This design was run with modified .lib files in place of the original ASAP7 PDK's. Gate delays, capacitances and power were changed (see the excerpt below), so these are not the results of the original ASAP7. The PDK's .lef, .gds and wire RC files are unchanged.

$ cat config.mk
export PLATFORM = asap7
export DESIGN_NAME = dtc_walk_flat
export DESIGN_NICKNAME = d
export VERILOG_FILES = /design/src/rtl/dtc_walk_pkg.sv /design/src/rtl/dtc_walk_if.sv /design/src/rtl/dtc_node_ram.sv /design/src/rtl/dtc_walk.sv /design/src/flat_wrapper.sv
export SDC_FILE = /design/constraint.sdc
export NUM_CORES = 1
export LEC_CHECK = 0
export BUFFER_PORTS_ARGS = -buffer_cell BUFx2_ASAP7_75t_R
export CORE_AREA = 1.2 1.2 5.3 5.5
export CORNER = TC
export CTS_BUF_LIST = BUFx4_ASAP7_75t_R
export DETAILED_ROUTE_END_ITERATION = 8
export DIE_AREA = 0 0 6.5 6.7
export PLACE_DENSITY = 0.71
export SLEW_MARGIN = 15
export SYNTH_ARGS = -nofsm -noshare
export SYNTH_HDL_FRONTEND = slang
export SYNTH_SLANG_ARGS = --single-unit
export TC_NLDM_LIB_FILES = /design/modified/asap7sc7p5t_AO_RVT_TT_nldm_211120.lib /design/modified/asap7sc7p5t_INVBUF_RVT_TT_nldm_220122.lib /design/modified/asap7sc7p5t_OA_RVT_TT_nldm_211120.lib /design/modified/asap7sc7p5t_SIMPLE_RVT_TT_nldm_211120.lib /design/modified/asap7sc7p5t_SEQ_RVT_TT_nldm_220123.lib
$ cat constraint.sdc
# times in ps, capacitances in fF
create_clock -name clk -period 430 [get_ports clk]
set_input_delay 21.5 -clock clk [delete_from_list [all_inputs] [get_ports clk]]
set_output_delay 21.5 -clock clk [all_outputs]
set_load 1 [all_outputs]
$ cat src/rtl/dtc_walk_pkg.sv
// dtc_walk_pkg: walker state type, width helpers and node-word field extraction
package dtc_walk_pkg;
  typedef enum logic [1:0] {IDLE, WALK, DONE} state_t;
  localparam int WORD_MAX = 64;
  typedef logic [WORD_MAX-1:0] word_t;
  function automatic int calc_fw(input int in_w);
    return in_w > 1 ? $clog2(in_w) : 1;
  endfunction
  function automatic int calc_nw(input int in_w, input int out_w, input int node_aw);
    return 1 + (calc_fw(in_w) + 2 * node_aw > out_w ? calc_fw(in_w) + 2 * node_aw : out_w);
  endfunction
  function automatic word_t field(input word_t w, input int lsb, input int width);
    return (w >> lsb) & ((word_t'(1) << width) - word_t'(1));
  endfunction
  function automatic logic node_is_leaf(input word_t w, input int nw);
    return field(w, nw - 1, 1) != '0;
  endfunction
  function automatic word_t node_feat(input word_t w, input int fw, input int aw);
    return field(w, 2 * aw, fw);
  endfunction
  function automatic word_t node_hi(input word_t w, input int aw);
    return field(w, aw, aw);
  endfunction
  function automatic word_t node_lo(input word_t w, input int aw);
    return field(w, 0, aw);
  endfunction
  function automatic word_t node_value(input word_t w, input int out_w);
    return field(w, 0, out_w);
  endfunction
endpackage

$ cat src/rtl/dtc_walk_if.sv
// dtc_walk_if: walker handshake bundle; cfg_* signals exist only with DTC_WALK_PROG_EN
interface dtc_walk_if #(
  parameter int IN_W = 8,
  parameter int OUT_W = 8,
  parameter int NODE_AW = 5
) ();
  logic in_valid;
  logic in_ready;
  logic [IN_W-1:0] inp;
  logic out_valid;
  logic out_ready;
  logic [OUT_W-1:0] outp;
  logic out_err;
`ifdef DTC_WALK_PROG_EN
  import dtc_walk_pkg::*;
  localparam int NW = calc_nw(IN_W, OUT_W, NODE_AW);
  logic cfg_we;
  logic [NODE_AW-1:0] cfg_addr;
  logic [NW-1:0] cfg_data;
`endif
  modport master (
`ifdef DTC_WALK_PROG_EN
    output cfg_we, cfg_addr, cfg_data,
`endif
    output in_valid, inp, out_ready,
    input in_ready, out_valid, outp, out_err
  );
  modport slave (
`ifdef DTC_WALK_PROG_EN
    input cfg_we, cfg_addr, cfg_data,
`endif
    input in_valid, inp, out_ready,
    output in_ready, out_valid, outp, out_err
  );
endinterface

$ cat src/rtl/dtc_node_ram.sv
// dtc_node_ram: 2**AW x NW synchronous-read node table; write port only with DTC_WALK_PROG_EN
module dtc_node_ram #(
  parameter int AW = 5,
  parameter int NW = 14
`ifndef DTC_WALK_PROG_EN
  , parameter logic [(2**AW)*NW-1:0] INIT = '0
`endif
) (
  input logic clk,
`ifdef DTC_WALK_PROG_EN
  input logic we,
  input logic [AW-1:0] waddr,
  input logic [NW-1:0] wdata,
`endif
  input logic [AW-1:0] raddr,
  output logic [NW-1:0] rdata
);
  logic [NW-1:0] mem [2**AW];
`ifdef DTC_WALK_PROG_EN
  always_ff @(posedge clk) begin
    if (we) mem[waddr] <= wdata;
    rdata <= mem[raddr];
  end
`else
  initial for (int i = 0; i < 2**AW; i++) mem[i] = INIT[i*NW +: NW];
  always_ff @(posedge clk) rdata <= mem[raddr];
`endif
endmodule

$ cat src/rtl/dtc_walk.sv
// dtc_walk: decision-tree walker, one node per clock; DTC_WALK_PROG_EN adds run-time table writes
module dtc_walk
  import dtc_walk_pkg::*;
#(
  parameter int IN_W = 8,
  parameter int OUT_W = 8,
  parameter int NODE_AW = 5,
  parameter int MAX_DEPTH = 8
`ifndef DTC_WALK_PROG_EN
  , parameter logic [(2**NODE_AW)*calc_nw(IN_W, OUT_W, NODE_AW)-1:0] INIT = '0
`endif
) (
  input logic clk,
  input logic rst,
  dtc_walk_if.slave bus
);
  localparam int FW = calc_fw(IN_W);
  localparam int NW = calc_nw(IN_W, OUT_W, NODE_AW);
  localparam int CW = $clog2(MAX_DEPTH) + 1;
  state_t state, state_n;
  logic [IN_W-1:0] inp_q, inp_n;
  logic [CW-1:0] cnt, cnt_n;
  logic [OUT_W-1:0] outp_n;
  logic valid_n, err_n, go_hi, leaf;
  logic [NW-1:0] word;
  logic [NODE_AW-1:0] raddr, hi, lo;
  logic [FW-1:0] feat;
  word_t w;
  assign w = word_t'(word);
  assign leaf = node_is_leaf(w, NW);
  assign feat = FW'(node_feat(w, FW, NODE_AW));
  assign hi = NODE_AW'(node_hi(w, NODE_AW));
  assign lo = NODE_AW'(node_lo(w, NODE_AW));
  assign go_hi = 32'(feat) < IN_W && inp_q[feat];
`ifdef DTC_WALK_PROG_EN
  logic wr;
  assign wr = bus.cfg_we && state == IDLE;
  assign bus.in_ready = state == IDLE && !bus.cfg_we;
`else
  assign bus.in_ready = state == IDLE;
`endif
  dtc_node_ram #(
    .AW(NODE_AW),
    .NW(NW)
`ifndef DTC_WALK_PROG_EN
    , .INIT(INIT)
`endif
  ) u_ram (
    .clk(clk),
`ifdef DTC_WALK_PROG_EN
    .we(wr),
    .waddr(bus.cfg_addr),
    .wdata(bus.cfg_data),
`endif
    .raddr(raddr),
    .rdata(word)
  );
  always_comb begin
    state_n = state;
    inp_n = inp_q;
    cnt_n = cnt;
    valid_n = bus.out_valid;
    outp_n = bus.outp;
    err_n = bus.out_err;
    raddr = '0;
    case (state)
      IDLE: if (bus.in_valid && bus.in_ready) begin
        state_n = WALK;
        inp_n = bus.inp;
        cnt_n = '0;
      end
      WALK: begin
        raddr = go_hi ? hi : lo;
        if (leaf || cnt == CW'(MAX_DEPTH - 1)) begin
          state_n = DONE;
          valid_n = 1'b1;
          outp_n = leaf ? OUT_W'(node_value(w, OUT_W)) : '0;
          err_n = !leaf;
        end else cnt_n = cnt + 1'b1;
      end
      DONE: if (bus.out_ready) begin
        state_n = IDLE;
        valid_n = 1'b0;
      end
      default: state_n = IDLE;
    endcase
  end
  always_ff @(posedge clk) begin
    if (rst) begin
      state <= IDLE;
      inp_q <= '0;
      cnt <= '0;
      bus.out_valid <= 1'b0;
      bus.outp <= '0;
      bus.out_err <= 1'b0;
    end else begin
      state <= state_n;
      inp_q <= inp_n;
      cnt <= cnt_n;
      bus.out_valid <= valid_n;
      bus.outp <= outp_n;
      bus.out_err <= err_n;
    end
  end
endmodule
$ cat src/flat_wrapper.sv
// flat-port wrapper written by rule: the top's interface ports become plain ports
module dtc_walk_flat import dtc_walk_pkg::*;
#(
  parameter int IN_W = 8,
  parameter int OUT_W = 8,
  parameter int NODE_AW = 5,
  parameter int MAX_DEPTH = 8

  , parameter logic [(2**NODE_AW)*calc_nw(IN_W, OUT_W, NODE_AW)-1:0] INIT = '0

)
  (clk, rst, bus_in_valid, bus_inp, bus_out_ready, bus_in_ready, bus_out_valid, bus_outp, bus_out_err);
  dtc_walk_if #(.IN_W(IN_W), .OUT_W(OUT_W), .NODE_AW(NODE_AW)) bus_i ();
  input logic clk;
  input logic rst;
  input wire logic [$bits(bus_i.in_valid)-1:0] bus_in_valid;
  input wire logic [$bits(bus_i.inp)-1:0] bus_inp;
  input wire logic [$bits(bus_i.out_ready)-1:0] bus_out_ready;
  output wire logic [$bits(bus_i.in_ready)-1:0] bus_in_ready;
  output wire logic [$bits(bus_i.out_valid)-1:0] bus_out_valid;
  output wire logic [$bits(bus_i.outp)-1:0] bus_outp;
  output wire logic [$bits(bus_i.out_err)-1:0] bus_out_err;
  assign bus_i.in_valid = bus_in_valid;
  assign bus_i.inp = bus_inp;
  assign bus_i.out_ready = bus_out_ready;
  assign bus_in_ready = bus_i.in_ready;
  assign bus_out_valid = bus_i.out_valid;
  assign bus_outp = bus_i.outp;
  assign bus_out_err = bus_i.out_err;
  dtc_walk #(.IN_W(IN_W), .OUT_W(OUT_W), .NODE_AW(NODE_AW), .MAX_DEPTH(MAX_DEPTH), .INIT(INIT)) u_core (.clk(clk), .rst(rst), .bus(bus_i));
endmodule
$ cat asap7_excerpts/config.mk
# Some lines of asap7/config.mk
# The design's config.mk overrides what is set with ?=.
export DONT_USE_CELLS          = *x1p*_ASAP7* *xp*_ASAP7*
export DONT_USE_CELLS          += SDF* ICG*
export IO_PLACER_H             ?= M4
export IO_PLACER_V             ?= M5
export MIN_ROUTING_LAYER       ?= M2
export MIN_CLK_ROUTING_LAYER   ?= M4
export MAX_ROUTING_LAYER       ?= M7
$ cat asap7_excerpts/tech.lef
# Some lines of asap7/lef/asap7_tech_1x_201209.lef
LAYER M1
  TYPE ROUTING ;
  DIRECTION VERTICAL ;
  PITCH 0.036 ;
  WIDTH 0.018 ;
END M1
LAYER M2
  TYPE ROUTING ;
  DIRECTION HORIZONTAL ;
  WIDTH 0.018 ;
  PITCH 0.045 0.036 ;
END M2
LAYER M3
  TYPE ROUTING ;
  DIRECTION VERTICAL ;
  PITCH 0.036 ;
  WIDTH 0.018 ;
END M3
LAYER M4
  TYPE ROUTING ;
  DIRECTION HORIZONTAL ;
  PITCH 0.048 ;
  WIDTH 0.024 ;
END M4
LAYER M5
  TYPE ROUTING ;
  DIRECTION VERTICAL ;
  PITCH 0.048 ;
  WIDTH 0.024 ;
END M5
LAYER M6
  TYPE ROUTING ;
  DIRECTION HORIZONTAL ;
  PITCH 0.064 ;
  WIDTH 0.032 ;
END M6
LAYER M7
  TYPE ROUTING ;
  DIRECTION VERTICAL ;
  PITCH 0.064 ;
  WIDTH 0.032 ;
  TYPE ROUTING ;
  DIRECTION VERTICAL ;
END M7
# Some lines of asap7/lef/asap7sc7p5t_28_R_1x_220121a.lef
SITE asap7sc7p5t
  CLASS CORE ;
  SIZE 0.054 BY 0.270 ;
END asap7sc7p5t
$ cat asap7_excerpts/setRC.tcl
# Some lines of asap7/setRC.tcl
# kohm/um and fF/um, for estimates until the routed wires are extracted.
set_layer_rc -layer M2 -resistance 4.62311E-02 -capacitance 1.84542E-01
set_layer_rc -layer M3 -resistance 3.63251E-02 -capacitance 1.53955E-01
set_layer_rc -layer M4 -resistance 2.03083E-02 -capacitance 1.89434E-01
set_layer_rc -layer M5 -resistance 1.93005E-02 -capacitance 1.71593E-01
set_layer_rc -layer M6 -resistance 1.18619E-02 -capacitance 1.76146E-01
set_layer_rc -layer M7 -resistance 1.25311E-02 -capacitance 1.47030E-01
set_wire_rc -signal -resistance 3.23151E-02 -capacitance 1.73323E-01
set_wire_rc -clock -resistance 5.13971E-02 -capacitance 1.44549E-01
$ cat asap7_excerpts/modified/cells.lib
/* modified .lib: these are not the original PDK's values */
/* Excerpt of the modified library that the flow read. It holds, for a selection of cell families,
   the type with the most total area after synthesis of run 1. Some cells of the worst setup path
   after synthesis of run 1 are included. Some of that path's arcs have their delay table, with only
   the index points near the path's slews and loads. Of an arc's conditions, only those that set its
   delay on the path are kept. The other tables are samples, cut to their first index points. Units
   and nominal conditions, the same in each file, are given once. Everything else is left out. */
/* /design/modified/asap7sc7p5t_AO_RVT_TT_nldm_211120.lib (modified) */
library (asap7sc7p5t_AO_RVT_TT_nldm_211120) {
  delay_model : table_lookup;
  capacitive_load_unit (1,ff);
  leakage_power_unit : "1pW";
  time_unit : "1ps";
  voltage_unit : "1V";
  nom_voltage : 0.7;
  lu_table_template (delay_template_7x7_x1) {
    variable_1 : input_net_transition;
    variable_2 : total_output_net_capacitance;
  }
  cell (AO221x1_ASAP7_75t_R) {
    area : 0.1458;
    pin (Y) {
      direction : output;
      function : "(A1 * A2) + (B1 * B2) + (C)";
      timing () {
        related_pin : "A2";
        timing_sense : positive_unate;
        timing_type : combinational;
        when : "(A1 * B1 * !B2 * !C)";
        cell_fall (delay_template_7x7_x1) {
          index_1 ("10, 20");
          index_2 ("0.72, 1.44");
          values ( \
            "39.6448, 44.2808", \
            "42.5184, 47.1606" \
          );
        }
      }
    }
    pin (A1) {
      direction : input;
      capacitance : 0.504944;
    }
    pin (A2) {
      direction : input;
      capacitance : 0.468238;
    }
    pin (B1) {
      direction : input;
      capacitance : 0.554085;
    }
    pin (B2) {
      direction : input;
      capacitance : 0.518901;
    }
    pin (C) {
      direction : input;
      capacitance : 0.515374;
    }
  }
  cell (AOI21x1_ASAP7_75t_R) {
    area : 0.11664;
    leakage_power () {
      value : 184.091;
    }
    pin (Y) {
      direction : output;
      function : "(!A1 * !B) + (!A2 * !B)";
    }
    pin (A1) {
      direction : input;
      capacitance : 1.1904;
    }
    pin (A2) {
      direction : input;
      capacitance : 1.03072;
    }
    pin (B) {
      direction : input;
      capacitance : 1.21378;
    }
  }
}
/* /design/modified/asap7sc7p5t_INVBUF_RVT_TT_nldm_220122.lib (modified) */
library (asap7sc7p5t_INVBUF_RVT_TT_nldm_211120) {
  lu_table_template (delay_template_7x7_x1) {
    variable_1 : input_net_transition;
    variable_2 : total_output_net_capacitance;
  }
  power_lut_template (power_template_7x7_x1) {
    variable_1 : input_transition_time;
    variable_2 : total_output_net_capacitance;
  }
  cell (BUFx2_ASAP7_75t_R) {
    area : 0.0729;
    leakage_power () {
      value : 102.319;
    }
    pin (Y) {
      direction : output;
      function : "A";
      internal_power () {
        related_pin : "A";
        rise_power (power_template_7x7_x1) {
          index_1 ("5, 10");
          index_2 ("1.44, 2.88, 5.76");
          values ( \
            "0.2016, 0.211241, 0.219946", \
            "0.197372, 0.206212, 0.216071" \
          );
        }
      }
    }
    pin (A) {
      direction : input;
      capacitance : 0.59305;
    }
  }
  cell (BUFx6f_ASAP7_75t_R) {
    area : 0.1458;
    pin (Y) {
      direction : output;
      function : "A";
      timing () {
        related_pin : "A";
        timing_sense : positive_unate;
        timing_type : combinational;
        cell_fall (delay_template_7x7_x1) {
          index_1 ("5, 10, 20, 40");
          index_2 ("2.88, 5.76, 11.52");
          values ( \
            "13.9531, 15.9318, 19.2404", \
            "15.5635, 17.5439, 20.8592", \
            "18.7092, 20.6614, 23.9771", \
            "24.0009, 26.05, 29.4809" \
          );
        }
      }
    }
    pin (A) {
      direction : input;
      capacitance : 1.33519;
    }
  }
  cell (INVx1_ASAP7_75t_R) {
    area : 0.04374;
    leakage_power () {
      value : 54.2283;
    }
    pin (Y) {
      direction : output;
      function : "!A";
    }
    pin (A) {
      direction : input;
      capacitance : 0.799707;
    }
  }
  cell (INVx3_ASAP7_75t_R) {
    area : 0.0729;
    pin (Y) {
      direction : output;
      function : "!A";
      timing () {
        related_pin : "A";
        timing_sense : negative_unate;
        timing_type : combinational;
        cell_fall (delay_template_7x7_x1) {
          index_1 ("40, 80, 160");
          index_2 ("2.88, 5.76");
          values ( \
            "18.0074, 24.7877", \
            "23.7148, 33.1463", \
            "30.9106, 43.9367" \
          );
        }
      }
    }
    pin (A) {
      direction : input;
      capacitance : 2.27925;
    }
  }
}
/* /design/modified/asap7sc7p5t_OA_RVT_TT_nldm_211120.lib (modified) */
library (asap7sc7p5t_OA_RVT_TT_nldm_211120) {
  lu_table_template (delay_template_7x7_x1) {
    variable_1 : input_net_transition;
    variable_2 : total_output_net_capacitance;
  }
  cell (OA211x2_ASAP7_75t_R) {
    area : 0.11664;
    pin (Y) {
      direction : output;
      function : "(A1 * B * C) + (A2 * B * C)";
      timing () {
        related_pin : "B";
        timing_sense : positive_unate;
        timing_type : combinational;
        when : "(A1 * A2 * C)";
        cell_fall (delay_template_7x7_x1) {
          index_1 ("5, 10, 20");
          index_2 ("1.44, 2.88, 5.76");
          values ( \
            "42.108, 46.9189, 54.6326", \
            "44.2025, 49.0537, 56.722", \
            "48.163, 52.9908, 60.711" \
          );
        }
      }
    }
    pin (A1) {
      direction : input;
      capacitance : 0.453926;
    }
    pin (A2) {
      direction : input;
      capacitance : 0.480724;
    }
    pin (B) {
      direction : input;
      capacitance : 0.366245;
    }
    pin (C) {
      direction : input;
      capacitance : 0.376142;
    }
  }
  cell (OA21x2_ASAP7_75t_R) {
    area : 0.10206;
    leakage_power () {
      value : 168.931;
    }
    pin (Y) {
      direction : output;
      function : "(A1 * B) + (A2 * B)";
    }
    pin (A1) {
      direction : input;
      capacitance : 0.515856;
    }
    pin (A2) {
      direction : input;
      capacitance : 0.543949;
    }
    pin (B) {
      direction : input;
      capacitance : 0.532568;
    }
  }
}
/* /design/modified/asap7sc7p5t_SIMPLE_RVT_TT_nldm_211120.lib (modified) */
library (asap7sc7p5t_SIMPLE_RVT_TT_nldm_211120) {
  lu_table_template (delay_template_7x7_x1) {
    variable_1 : input_net_transition;
    variable_2 : total_output_net_capacitance;
  }
  power_lut_template (power_template_7x7_x1) {
    variable_1 : input_transition_time;
    variable_2 : total_output_net_capacitance;
  }
  cell (AND2x4_ASAP7_75t_R) {
    area : 0.1458;
    pin (Y) {
      direction : output;
      function : "(A * B)";
      timing () {
        related_pin : "A";
        timing_sense : positive_unate;
        timing_type : combinational;
        cell_fall (delay_template_7x7_x1) {
          index_1 ("20, 40, 80");
          index_2 ("2.88, 5.76, 11.52");
          values ( \
            "30.4418, 34.2615, 40.7249", \
            "38.6781, 42.495, 49.0758", \
            "50.3819, 54.6055, 61.4305" \
          );
        }
      }
    }
    pin (A) {
      direction : input;
      capacitance : 0.992135;
    }
    pin (B) {
      direction : input;
      capacitance : 0.956824;
    }
  }
  cell (AND3x1_ASAP7_75t_R) {
    area : 0.08748;
    leakage_power () {
      value : 142.072;
    }
    pin (Y) {
      direction : output;
      function : "(A * B * C)";
      internal_power () {
        related_pin : "C";
        rise_power (power_template_7x7_x1) {
          index_1 ("5, 10");
          index_2 ("0.72, 1.44, 2.88");
          values ( \
            "0.168262, 0.175602, 0.183491", \
            "0.162729, 0.169733, 0.177669" \
          );
        }
      }
    }
    pin (A) {
      direction : input;
      capacitance : 0.572062;
    }
    pin (B) {
      direction : input;
      capacitance : 0.536425;
    }
    pin (C) {
      direction : input;
      capacitance : 0.535721;
    }
  }
  cell (NAND2x1_ASAP7_75t_R) {
    area : 0.08748;
    leakage_power () {
      value : 71.1637;
    }
    pin (Y) {
      direction : output;
      function : "(!A) + (!B)";
      timing () {
        related_pin : "A";
        timing_sense : negative_unate;
        timing_type : combinational;
        cell_rise (delay_template_7x7_x1) {
          index_1 ("5, 10");
          index_2 ("0.72, 1.44");
          values ( \
            "14.943, 19.2115", \
            "17.4132, 21.8218" \
          );
        }
      }
    }
    pin (A) {
      direction : input;
      capacitance : 1.19812;
    }
    pin (B) {
      direction : input;
      capacitance : 1.1983;
    }
  }
  cell (NOR2x1_ASAP7_75t_R) {
    area : 0.08748;
    leakage_power () {
      value : 92.731;
    }
    pin (Y) {
      direction : output;
      function : "(!A * !B)";
      timing () {
        related_pin : "A";
        timing_sense : negative_unate;
        timing_type : combinational;
        cell_rise (delay_template_7x7_x1) {
          index_1 ("5, 10");
          index_2 ("0.72, 1.44, 2.88");
          values ( \
            "7.88173, 10.2644, 14.9582", \
            "9.15863, 11.5601, 16.2783" \
          );
        }
      }
    }
    pin (A) {
      direction : input;
      capacitance : 0.901224;
    }
    pin (B) {
      direction : input;
      capacitance : 0.915462;
    }
  }
  cell (OR4x1_ASAP7_75t_R) {
    area : 0.10206;
    leakage_power () {
      value : 95.9331;
    }
    pin (Y) {
      direction : output;
      function : "(A) + (B) + (C) + (D)";
      timing () {
        related_pin : "A";
        timing_sense : positive_unate;
        timing_type : combinational;
        cell_rise (delay_template_7x7_x1) {
          index_1 ("5, 10, 20");
          index_2 ("0.72, 1.44");
          values ( \
            "17.9503, 22.0277", \
            "20.2046, 24.2627", \
            "24.0814, 28.1419" \
          );
        }
      }
    }
    pin (A) {
      direction : input;
      capacitance : 0.620022;
    }
    pin (B) {
      direction : input;
      capacitance : 0.573929;
    }
    pin (C) {
      direction : input;
      capacitance : 0.569688;
    }
    pin (D) {
      direction : input;
      capacitance : 0.589921;
    }
  }
  cell (TIELOx1_ASAP7_75t_R) {
    area : 0.04374;
    leakage_power () {
      value : 2.1026;
    }
    pin (L) {
      direction : output;
      function : "0";
    }
  }
}
/* /design/modified/asap7sc7p5t_SEQ_RVT_TT_nldm_220123.lib (modified) */
library (asap7sc7p5t_SEQ_RVT_TT_nldm_220123) {
  lu_table_template (delay_template_7x7) {
    variable_1 : input_net_transition;
    variable_2 : total_output_net_capacitance;
  }
  power_lut_template (passive_power_template_7x1) {
    variable_1 : input_transition_time;
  }
  cell (DFFHQNx1_ASAP7_75t_R) {
    area : 0.2916;
    leakage_power () {
      value : 183.79;
    }
    pin (QN) {
      direction : output;
      function : "IQN";
      timing () {
        related_pin : "CLK";
        timing_sense : non_unate;
        timing_type : rising_edge;
        cell_rise (delay_template_7x7) {
          index_1 ("5, 10");
          index_2 ("1.44, 2.88, 5.76");
          values ( \
            "57.4519, 66.2613, 81.0328", \
            "59.3736, 68.1849, 82.9543" \
          );
        }
      }
    }
    pin (CLK) {
      direction : input;
      capacitance : 0.574431;
      internal_power () {
        when : "(!D * !QN)";
        fall_power (passive_power_template_7x1) {
          index_1 ("5, 10, 20");
          values ( \
            "0.585314, 0.581813, 0.575796" \
          );
        }
      }
    }
    pin (D) {
      direction : input;
      capacitance : 0.676175;
    }
    ff (IQN,IQNN) {
      clocked_on : "CLK";
      next_state : "!D";
    }
  }
}
Results with the modified .lib:
Word-level counts from Yosys, hierarchy flattened
Cells that the tools add are included.
{ "totals": {"output_inout_bits": 11, "reg_bits": 30, "in_bits": 12, "word_cells": 35} }
{ "op_classes": {"eq_ne": 7, "mux": 11, "reduce_logical": 10, "addsub": 1} }
{ "ops": {"columns": ["cell", "n"], "rows": [
  ["AND reduction 3 bit", 3],
  ["2-to-1 mux 4 bit", 2],
  ["2-to-1 mux 8 bit", 1],
  ["case mux 4 bit (2 select lines)", 1],
  ["2-to-1 mux 2 bit", 3],
  ["!= test 2 bit (second input constant)", 3],
  ["case mux 2 bit (3 select lines)", 1],
  ["adder 4 x 1 -> 4 bit (second input constant)", 1],
  ["== test 4 x 3 -> 1 bit (second input constant)", 1],
  ["nonzero test 2 bit", 2],
  ["== test 2 x 1 -> 1 bit (second input constant)", 1],
  ["== test 2 bit (second input constant)", 1],
  ["logical NOT 2 bit", 1],
  ["2-to-1 mux 1 bit", 2],
  ["!= test 2 x 1 -> 1 bit (second input constant)", 1],
  ["case mux 1 bit (2 select lines)", 1],
  ["AND reduction 2 bit", 1],
  ["logical AND 1 bit", 1],
  ["logical NOT 1 bit", 1],
  ["logical OR 1 bit", 1]
]} }

Logic depth before layout (Yosys ltp)
Gate-level depths: netlist of run 1.
{ "depth": {"depth_word": 4, "ltp_mapped": 5, "depth_no_buf": 4} }

Cells and area by module
From an unflattened synthesis of run 1, not the netlist that was laid out.
{ "unflattened": {"hier_cells": 175, "hier_area_um2": 19.945} }
{ "by_module_without_submodules": {"columns": ["mod", "seq_area_each_um2", "cells_each", "instances", "area_each_um2"], "rows": [
  ["dtc_walk", 6.998, 160, 1, 18.881],
  ["dtc_node_ram", 0.000, 15, 1, 1.064]
]} }

Worst setup path before layout of run 1
No wires, ideal clock.
{ "synth_timing": {"kind": "reg2reg", "from": "register u_core.state[0]", "to": "register u_core.cnt[1]", "path_buffers": 1, "synth_period_minus_slack_ps": 238.5, "setup_ps": 5.3, "required_time_ps": 424.7, "path_stages_with_launch": 6, "arrival_ps": 233.2, "path_slack_ps": 191.5, "path_cell_list": "DFFHQNx1 > INVx3 > AND2x4 > AO221x1 > OA211x2 > BUFx6f"} }
{ "synth_between": {"elab_chain_len": 4, "elab_cells_between_ends": 8, "cone_classes": "3 x eq/ne; 1 x mux; 4 x reduce/logical"} }
{ "synth_rtl": {"columns": ["item", "line", "text"], "rows": [
  ["from (decl)", "dtc_walk.sv:20", "state_t state, state_n;"],
  ["from (signal assigned)", "dtc_walk.sv:97", "state <= state_n;"],
  ["logical NOT 2 bit", null, null],
  ["logical AND 1 bit", "dtc_walk.sv:67", "IDLE: if (bus.in_valid && bus.in_ready) begin"],
  ["!= test 2 bit (no line)", null, null],
  ["AND reduction 3 bit (no line)", null, null],
  ["to (signal assigned)", "dtc_walk.sv:99", "cnt <= cnt_n;"],
  ["to (decl)", "dtc_walk.sv:22", "logic [CW-1:0] cnt, cnt_n;"]
]} }
Parallel ways exist; a longest one is shown, timed or not.
A chain may end at the register's enable or synchronous reset.

Worst setup path in the final report of run 1
{ "layout_timing": {"from": "register u_core.state[1]", "to": "register u_core.cnt[2]"} }
Same word-level chain as after synthesis.

Use of the excerpt's cells after synthesis of run 1
{ "synth_cell_usage": {"columns": ["cell_type", "n", "total_area_um2"], "rows": [
  ["DFFHQNx1", 8, 2.333],
  ["BUFx2", 9, 0.656],
  ["AND3x1", 4, 0.350],
  ["AOI21x1", 3, 0.350],
  ["INVx1", 8, 0.350],
  ["OA21x2", 3, 0.306],
  ["BUFx6f", 2, 0.292],
  ["NOR2x1", 3, 0.262],
  ["OA211x2", 2, 0.233],
  ["NAND2x1", 2, 0.175],
  ["AND2x4", 1, 0.146],
  ["AO221x1", 1, 0.146],
  ["OR4x1", 1, 0.102],
  ["INVx3", 1, 0.073],
  ["TIELOx1", 1, 0.044],
  ["other types (7)", 8, 0.919],
  ["all cells", 57, 6.736]
]} }

Slew, load and delay along the worst setup path after synthesis of run 1
No wires, ideal clock.
{ "synth_launch": {"kind": "reg2reg", "launch_clk_at_ps": 0.0} }
{ "synth_path_arcs": {"columns": ["cell_type", "pins", "edge_in_out", "input_slew_ps", "output_load_fF", "cell_delay_ps"], "rows": [
  ["DFFHQNx1", "CLK -> QN", "rise -> rise", 0.0, 5.69, 78.7],
  ["INVx3", "A -> Y", "rise -> fall", 66.8, 3.11, 22.5],
  ["AND2x4", "A -> Y", "fall -> fall", 25.7, 2.67, 32.5],
  ["AO221x1", "A2 -> Y", "fall -> fall", 12.0, 0.36, 37.9],
  ["OA211x2", "B -> Y", "fall -> fall", 12.7, 1.34, 44.9],
  ["BUFx6f", "A -> Y", "fall -> fall", 18.3, 0.67, 16.7]
]} }
{ "synth_capture": {"arrival_ps": 233.2, "required_time_ps": 424.7, "path_slack_ps": 191.5} }

Results with the modified .lib:
==> results of run 1 <==
-- worst max path at each step --
stage | endpoint | slack (ps) | cells after the start
final | u_core.cnt[2] | 185 | 4
after global routing | u_core.cnt[2] | 177 | 4
after CTS | u_core.cnt[2] | 186 | 4
after detailed placement | u_core.cnt[2] | 180 | 4
after global placement | u_core.cnt[2] | 180 | 4
after floorplan | u_core.cnt[1] | 192 | 5
-- cells in the final DEF, fill, tap and decap left out, types with 2 or more instances in the layout --
| cell type | synthesis | final |
|---|---|---|
| INVx1 | 8 | 8 |
| DFFHQNx1 | 8 | 8 |
| AND2x2 | 2 | 2 |
| NOR2x1 | 3 | 3 |
| AND3x1 | 4 | 4 |
| OA21x2 | 3 | 3 |
| OA211x2 | 2 | 2 |
| AOI21x1 | 3 | 3 |
| BUFx2 | 9 | 7 |
| TIELOx1 | 1 | 8 |
| BUFx4 | 0 | 3 |
| NAND2x1 | 2 | 2 |
-- registers in the layout (all words and copies together) (netlist names) --
register,cells
u_core.cnt,4
u_core.bus.out_err,1
u_core.state,2
u_core.bus.out_valid,1
-- what timing repair did --
action                                 4_1_cts  5_1_grt
setup endpoints to repair                    0        0
hold buffers                                 1        0
resized for setup                            0        0
endpoints found under the hold margin        1        0
-- cell type report --
class	count	share of cell area [%]
clock buffers	3	3.93
inverters	9	5.43
multi-input cells	28	38.4
flip-flops and latches	8	30.0
well taps	30	11.2
tie cells	8	4.49
repair buffers	7	6.55
-- metrics by stage --
stage / cell area, um2 / util (%) / total power [uW] / setup slack, ps / hold slack [ps]
global placement: 7.41 / 45.2 / 33.0 / 180 / 42.7
global route: 7.79 / 47.5 / 57.7 / 177 / 13.0
CTS: 7.79 / 47.5 / 56.2 / 186 / 11.7
finish: 7.79 / 47.5 / 55.7 / 185 / 11.6
floorplan: 7.04 / - / 33.5 / 192 / 40.3
detailed placement: 7.41 / 45.2 / 33.0 / 180 / 43.2
-- worst min-delay path, cell delays in order --
cell and delay [ps]:
BUFx2 12, BUFx2 21, NOR2x1 11
-- logic make-up after synthesis --
kind of cell,synth area share (%)
buf+inv,20.3
other cells,0.649
flops,34.6
compound gates,19.9
simple gates,24.5
-- power by group through the flow --
stage                     sequential [uW]  combinational, uW  clock [uW]
after floorplan                      25.2               8.38           0
after global placement               25.3               7.76           0
final                                24.7               8.01        23.0
after CTS                            24.7               7.96        23.6
after detailed placement             25.3               7.77           0
after global routing                 24.7               8.49        24.5
-- layer usage --
| layer | global-route usage [%] | share of wire (%) |
|---|---|---|
| M2 | 5.98 | 36 |
| M3 | 5.72 | 41 |
| M4 | 3.69 | 14 |
| M5 | 1.85 | 8.7 |
| M6 | 0 | 0 |
| M7 | 0 | 0 |
==> impl_metrics.yaml, run 1 <==
outcome:
  run_status: "finished clean"
synth:
  synth_area_leaders: "DFFHQNx1, BUFx2, AND3x1"
  synthCells: 57
  synthTopCellsByCount: "BUFx2, DFFHQNx1, INVx1"
  synthArstFlopShare_pct: 0
  yosys.area.top_type: "DFFHQNx1"
  yosys_register_bits: 8
  synth-seq-area-share_pct: 34.6
  synth_area_um2: 6.74
  avgSynthCellArea_um2: 0.118
  yosysTopAreaCellShare_pct: 34.6
  dominantRegCellSynth: "DFFHQNx1"
  yosys.cell_count.top_type: "BUFx2"
  ys_warn_count: 1
  yosysUniqueCellTypes: 22
detailed_routing:
  drtAntennaViolNets: 0
  dr_wl_m3_um: 42
  m2Wirelength_um: 37
  vias: 444
  first_iter_violations: 5
  dr.pass1.iters: 2
  drc: 0
  wl_per_cell_um: 1.11
  drt-vias-per-instance: 4.77
  wl_m4_um: 14
  wirelength_um: 103
power_and_ir_drop:
  p_clk_share_pct: 41.3
  leakagePower_uw: 0.00597
  ir_drop_uv: 2170
  power_switching_share_pct: 23.4
  switchingPower_uw: 13.0
  powerDensity_nw_per_um2: 7160
  intPower_uw: 42.7
  pwr-share-comb_pct: 14.4
  seqPwrFrac_pct: 44.3
place:
  io_buffers: 6
  hpwl_um: 81.1
  placed_cells: 89
  gp_congestion: 0.449
setup_path:
  crit_family: "compound AO/OA/AOI/OAI gates"
  cpPeakStageDelay_ps: 84
  cp-startpoint: "u_core.state[1]"
  r2r-end: "u_core.cnt[2]"
  worstSetupStartpointType: "flop"
  cp.required_ps: 459
  cp.arrival_ps: 274
  cp_num_buf_inv: 0
  r2r_slack_ps: 185
  path_cells: "NAND3x1 > OA31x2 > OA21x2 > OA21x2"
  worst_setup_path_end_kind: "flop"
  reg2reg_from: "u_core.state[1]"
  crit_type: "flop to flop"
  cp_common_cell: "OA21x2"
  critPathMaxFanout: 7
  r2r_cells: 4
  slowest_stage: "DFFHQNx1"
finish:
  nets: 77
  syn2layout_area_growth_pct: 15.6
  multiInputGateArea_um2: 2.99
  fillers: 86
  num_antenna_cells: 0
  ff_latch_area_um2: 2.33
  instances_no_fill: 93
  final_layout_size_suffix_gt1_share_pct: 33.3
flow_run:
  drv_cap: 0
timing:
  fmax_mhz: 4080
  finalClockSkew_ps: 1.09
  final_max_slew_viol_count: 0
  rsz0062_at_grt: "no"
  worst_pin_slew_ps: 77.1
  hold_viol: 0
  min_period_over_period_pct: 57.0
  min_period_ps: 245
  max_slew_margin_pct: 75.9
  finalSetupViolCount: 0
  setup_tns_ps: 0
floorplan:
  core_um2: 16.4
  die_area_um2: 43.6
  initial_core_util_pct: 41.1
  die_w_um: 6.50
  die_h_um: 6.70
  io_pins: 23
  rows: 15
worst_hold_path:
  hold-path-endpoint: "u_core.state[0]"
  hold_path_class: "primary input to flop"
  min_from: "rst"
  hold_depth: 3
cts:
  insertion_delay_ps: 41
  postCtsSetupBuffers: 0
  htreeDepth: 1
  clk_pin_slew_ps: 12
  cts_tree: "done"
  root_buffer: "BUFx4"
  numCtsBuffers: 3
  clock_sinks: 8
  clock_path_buffers: 2
global_routing:
  grt_max_degree: 8
  grt_pass1_wl_um: 178
  grtUsageTotal_pct: 3.43
  grt_pass1_vias: 438
  grt_overflow: 0
Power figures use the tool's default switching activity.
==> inputs of run 2 (changes only) <==
--- a/config.mk
+++ b/config.mk
@@ -5,13 +5,14 @@
 export SDC_FILE = /design/constraint.sdc
 export NUM_CORES = 1
 export LEC_CHECK = 0
+export ABC_AREA = 1
 export BUFFER_PORTS_ARGS = -buffer_cell BUFx2_ASAP7_75t_R
-export CORE_AREA = 1.2 1.2 5.3 5.5
+export CORE_MARGIN = 1.2
+export CORE_UTILIZATION = 45
 export CORNER = TC
 export CTS_BUF_LIST = BUFx4_ASAP7_75t_R
 export DETAILED_ROUTE_END_ITERATION = 8
-export DIE_AREA = 0 0 6.5 6.7
-export PLACE_DENSITY = 0.71
+export PLACE_DENSITY = 0.78
 export SLEW_MARGIN = 15
 export SYNTH_ARGS = -nofsm -noshare
 export SYNTH_HDL_FRONTEND = slang
==> constraint.sdc (replaced) <==
# times in ps, capacitances in fF
create_clock -name clk -period 220 [get_ports clk]
set_input_delay 11 -clock clk [delete_from_list [all_inputs] [get_ports clk]]
set_output_delay 11 -clock clk [all_outputs]
set_load 1 [all_outputs]
Results with the modified .lib:
==> impl_metrics.yaml, run 2 <==
timing:
  fin_ws_ps: 21.5
  hold_viol: 0
  setup_tns_ps: 0
  worst_pin_slew_ps: 55.2
  finalClockSkew_ps: 1.01
  rsz0062_at_grt: "no"
  min_period_over_period_pct: 90.2
  fmax_mhz: 5040
  final_max_slew_viol_count: 0
  max_slew_margin_pct: 82.8
  min_period_ps: 199
  finalSetupViolCount: 0
detailed_routing:
  drc: 0
  vias: 433
  first_iter_violations: 0
  wl_per_cell_um: 0.980
  wirelength_um: 99
  drtAntennaViolNets: 0
  drt-vias-per-instance: 4.29
  dr.pass1.iters: 1
floorplan:
  core_um2: 15.1
  rows: 14
  die_h_um: 6.48
  io_pins: 23
  initial_core_util_pct: 49.5
  die_area_um2: 41.9
  die_w_um: 6.48
outcome:
  run_status: "finished clean"
finish:
  postLayoutCellArea_um2: 8.94
  largest_reg_flops: 4
  mostFrequentLayoutCells: "NOR2x1, TIELOx1, DFFHQNx1"
  top_register: "u_core.cnt"
  nets: 87
  final_layout_size_suffix_gt1_share_pct: 37.0
  final_core_util_pct: 59.2
  num_antenna_cells: 0
  largestRegisters: "u_core.cnt x4, u_core.state x2"
  final_common_cell: "NOR2x1"
  syn2layout_area_growth_pct: 19.5
worst_hold_path:
  hold-path-endpoint: "u_core.bus.out_valid"
  hold_depth: 3
  hold_path_class: "primary input to flop"
  min_from: "rst"
global_routing:
  grt_overflow: 0
  grt_pass1_wl_um: 163
  grt_max_degree: 9
  grt_pass1_vias: 419
  grtUsageTotal_pct: 3.31
cts:
  root_buffer: "BUFx4"
  clock_sinks: 8
  cts_tree: "done"
  clock_path_buffers: 2
  numCtsBuffers: 3
  clk_pin_slew_ps: 12
  insertion_delay_ps: 40
  htreeDepth: 1
  postCtsSetupBuffers: 0
place:
  pre_cts_ws_ps: 15.8
  io_buffers: 6
  placed_cell_area_um2: 8.56
  gp_congestion: 0.479
  hpwl_um: 86
setup_path:
  cpPeakStageDelay_ps: 71
  worstSetupStartpointType: "flop"
  r2r_slack_ps: 21
  crit_type: "flop to flop"
  cp.required_ps: 248
  reg2reg_from: "u_core.state[1]"
  r2r_cells: 7
  critPathMaxFanout: 4
  slowest_stage: "DFFHQNx1"
  r2r-end: "u_core.cnt[0]"
  path_cells: "INVx3 > NOR2x2 > INVx2 > NOR2x2 > NOR2x2 > NOR2x1 > NOR2x2"
  cp_common_cell: "NOR2x2"
  cp.arrival_ps: 227
  worst_setup_path_end_kind: "flop"
synth:
  dominantRegCellSynth: "DFFHQNx1"
  synthCells: 63
  yosys_register_bits: 8
  synth-seq-area-share_pct: 31.2
  synth_area_leaders: "DFFHQNx1, NOR2x1, NOR2x2"
  yosys.cell_count.top_type: "NOR2x1"
  synth_area_um2: 7.48
  avgSynthCellArea_um2: 0.119
  ys_warn_count: 1
  synthTopCellsByCount: "NOR2x1, BUFx2, DFFHQNx1"
  yosysUniqueCellTypes: 16
  yosysTopAreaCellShare_pct: 31.2
  yosys.area.top_type: "DFFHQNx1"
  synthArstFlopShare_pct: 0
power_and_ir_drop:
  leakagePower_uw: 0.00686
  power_uw: 111
  ir_drop_uv: 2310
  powerDensity_nw_per_um2: 12400
flow_run:
  drv_cap: 0
-- run 2: kinds of logic after synthesis --
| family | synth area share (%) |
|---|---|
| XOR/XNOR | 4.29 |
| AO/OA/AOI/OAI | 2.92 |
| other | 0.585 |
| AND/OR/NAND/NOR | 44.6 |
| buffers and inverters | 16.4 |
| flip-flops | 31.2 |
-- run 2: worst max-delay path, delay by kind of cell, from the launching register on --
kind,cells,cell delay (ps)
flip-flops,1,71
AND/OR/NAND/NOR,5,70
buffers and inverters,2,43
-- run 2: repair_timing --
| action | in CTS | in global routing |
|---|---|---|
| endpoints found under the hold margin | 7 | 0 |
| resized for setup | 0 | 0 |
| hold buffers | 1 | 0 |
-- run 2: cell type report --
| cell class | count | area [um2] |
|---|---|---|
| clock buffers | 3 | 0.306 |
| repair buffers | 9 | 0.685 |
| flip-flops and latches | 8 | 2.33 |
| well taps | 28 | 0.816 |
| multi-input cells | 35 | 3.88 |
| fillers | 90 | 6.17 |
| tie cells | 8 | 0.350 |
| inverters | 10 | 0.569 |
-- run 2: stage by stage --
stage | std cells | hold WS [ps]
2_1_floorplan | 70 | 33.0
3_3_place_gp | 97 | 35.4
5_1_grt | 101 | 6.79
3_5_place_dp | 97 | 36.3
6_report | 101 | 5.11
4_1_cts | 101 | 5.09
-- run 2: worst max path at each step --
stage	start	to	slack, ps	cells after the start
2_1_floorplan	u_core.state[1]	u_core.cnt[0]	22	7
3_3_place_gp	u_core.state[1]	u_core.cnt[0]	17	7
3_5_place_dp	u_core.state[1]	u_core.cnt[0]	16	7
4_1_cts	u_core.state[1]	u_core.cnt[0]	22	7
5_1_grt	u_core.state[1]	u_core.cnt[0]	13	7
6_report	u_core.state[1]	u_core.cnt[0]	21	7
-- run 2: layer usage --
layer	global-route usage (%)	routed length (um)
M2	6.64	41
M3	4.98	40
M4	0.899	5
M5	4.21	11
M6	0	0
M7	0	0
-- run 2: power breakdown --
part	internal, uW	leakage, uW	switching (uW)
clock network	28.3	0.000269	15.4
logic	9.35	0.00518	10.0
registers	46.0	0.00141	1.63
==> inputs of run 3 (changes only) <==
--- a/config.mk
+++ b/config.mk
@@ -12,6 +12,7 @@
 export CORNER = TC
 export CTS_BUF_LIST = BUFx4_ASAP7_75t_R
 export DETAILED_ROUTE_END_ITERATION = 8
+export HOLD_SLACK_MARGIN = 12.0
 export PLACE_DENSITY = 0.78
 export SLEW_MARGIN = 15
 export SYNTH_ARGS = -nofsm -noshare
Results with the modified .lib:
==> impl_metrics.yaml, run 3 (synthesized netlist as in run 2, its figures left out) <==
detailed_routing:
  wirelength_um: 106
  drt-vias-per-instance: 4.39
  wl_per_cell_um: 1.03
  drc: 0
  first_iter_violations: 0
  drtAntennaViolNets: 0
  dr.pass1.iters: 1
  vias: 452
floorplan:
  core_um2: 15.1
  initial_core_util_pct: 49.5
  die_h_um: 6.48
  rows: 14
  die_area_um2: 41.9
  die_w_um: 6.48
  io_pins: 23
timing:
  min_period_over_period_pct: 90.4
  finalSetupViolCount: 0
  finalClockSkew_ps: 1.12
  rsz0062_at_grt: "no"
  fmax_mhz: 5030
  setup_tns_ps: 0
  fin_ws_ps: 21.1
  max_slew_margin_pct: 82.7
  hold_viol: 0
  min_period_ps: 199
  worst_pin_slew_ps: 55.3
  final_max_slew_viol_count: 0
place:
  pre_cts_ws_ps: 15.8
  gp_congestion: 0.479
  io_buffers: 6
  hpwl_um: 86
global_routing:
  grt_max_degree: 8
  use_m4_pct: 0.899
  grt_overflow: 0
  use_m2_pct: 7.09
  grtUsageTotal_pct: 3.51
  grt_pass1_vias: 428
  grt.busiest_layer: "M2"
  globalRoutem3Util_pct: 5.67
  grt_pass1_wl_um: 173
setup_path:
  crit_type: "flop to flop"
  cpPeakStageDelay_ps: 71
  worstSetupStartpointType: "flop"
  cp.arrival_ps: 227
  slowest_stage: "DFFHQNx1"
  worst_setup_path_end_kind: "flop"
  cp.required_ps: 248
  path_cells: "INVx3 > NOR2x2 > INVx2 > NOR2x2 > NOR2x2 > NOR2x1 > NOR2x2"
  r2r_cells: 7
  cp_common_cell: "NOR2x2"
  critPathMaxFanout: 4
cts:
  numCtsBuffers: 3
  root_buffer: "BUFx4"
  clock_path_buffers: 2
  postCtsSetupBuffers: 0
  cts_resized: 0
  insertion_delay_ps: 41
  clock_sinks: 8
  cts_tree: "done"
  clk_pin_slew_ps: 12
  htreeDepth: 1
power_and_ir_drop:
  p_clk_share_pct: 39.3
  intPower_uw: 84.2
  power_switching_share_pct: 24.6
  seqPwrFrac_pct: 42.7
  leakagePower_uw: 0.00696
  power_uw: 112
  powerDensity_nw_per_um2: 12300
  switchingPower_uw: 27.4
  pwr-share-comb_pct: 18.0
  ir_drop_uv: 2310
finish:
  largestRegisters: "u_core.cnt x4, u_core.state x2"
  num_antenna_cells: 0
  largest_reg_flops: 4
  syn2layout_area_growth_pct: 21.4
  final_common_cell: "NOR2x1"
  mostFrequentLayoutCells: "NOR2x1, BUFx2, TIELOx1, DFFHQNx1, NOR2x2"
  final_layout_size_suffix_gt1_share_pct: 38.7
  top_register: "u_core.cnt"
  nets: 89
worst_hold_path:
  hold_path_class: "primary input to flop"
  hold_depth: 5
flow_run:
  drv_cap: 0
outcome:
  run_status: "finished clean"
run 3: cell count changes in the layout (fill, tap and decap cells not counted), sizes merged:
cell	previous run	this run
BUF	12	14
run 3: final timing paths:
path                                       from               to  slack, ps
worst max-delay path            u_core.state[1]    u_core.cnt[0]         21
worst min-delay path              bus_out_ready  u_core.state[1]         14
worst max register to register  u_core.state[1]    u_core.cnt[0]         21
worst min register to register    u_core.cnt[3]    u_core.cnt[3]         61
run 3: power groups by stage:
stage | sequential [uW] | clock [uW] | combinational, uW
6_report | 47.6 | 43.9 | 20.1
4_1_cts | 47.6 | 44.1 | 20.1
3_3_place_gp | 48.7 | 0 | 18.9
2_1_floorplan | 49.1 | 0 | 18.3
5_1_grt | 47.7 | 45.5 | 21.2
3_5_place_dp | 48.8 | 0 | 19.1
run 3: routing by layer:
layer  vias to the layer above  wire, um  part of all wire [%]
M1                         194         -                     -
M2                         224        43                    41
M3                          22        45                    42
M4                          12         6                   5.7
M5                           0        10                   9.4
M6                           0         0                     0
M7                           -         0                     0
run 3: critical path, delay by kind of cell, from the launching register on:
| kind | cells | cell delay (ps) |
|---|---|---|
| buffers and inverters | 2 | 43 |
| and+or+nand+nor | 5 | 71 |
| DFF | 1 | 71 |
run 3: stage by stage:
stage / util, % / area, um2 / instances / hold slack (ps)
floorplan: - / 7.79 / 70 / 33.0
global placement: 56.7 / 8.56 / 97 / 35.4
detailed placement: 56.7 / 8.56 / 97 / 36.3
CTS: 60.1 / 9.08 / 103 / 13.3
global route: 60.1 / 9.08 / 103 / 15.8
finish: 60.1 / 9.08 / 103 / 13.9
run 3: final cells by class:
class / count / area [um2]
Fill cell: 88 / 6.02
Tie cell: 8 / 0.350
Inverter: 10 / 0.569
Multi-Input combinational cell: 35 / 3.88
Timing Repair Buffer: 11 / 0.831
Clock buffer: 3 / 0.306
Tap cell: 28 / 0.816
Sequential cell: 8 / 2.33
run 3: what timing repair did:
| item | in CTS | in global routing |
|---|---|---|
| hold endpoints to repair | 7 | 0 |
| endpoints found under the setup margin | 0 | 0 |
| hold buffers | 3 | 0 |
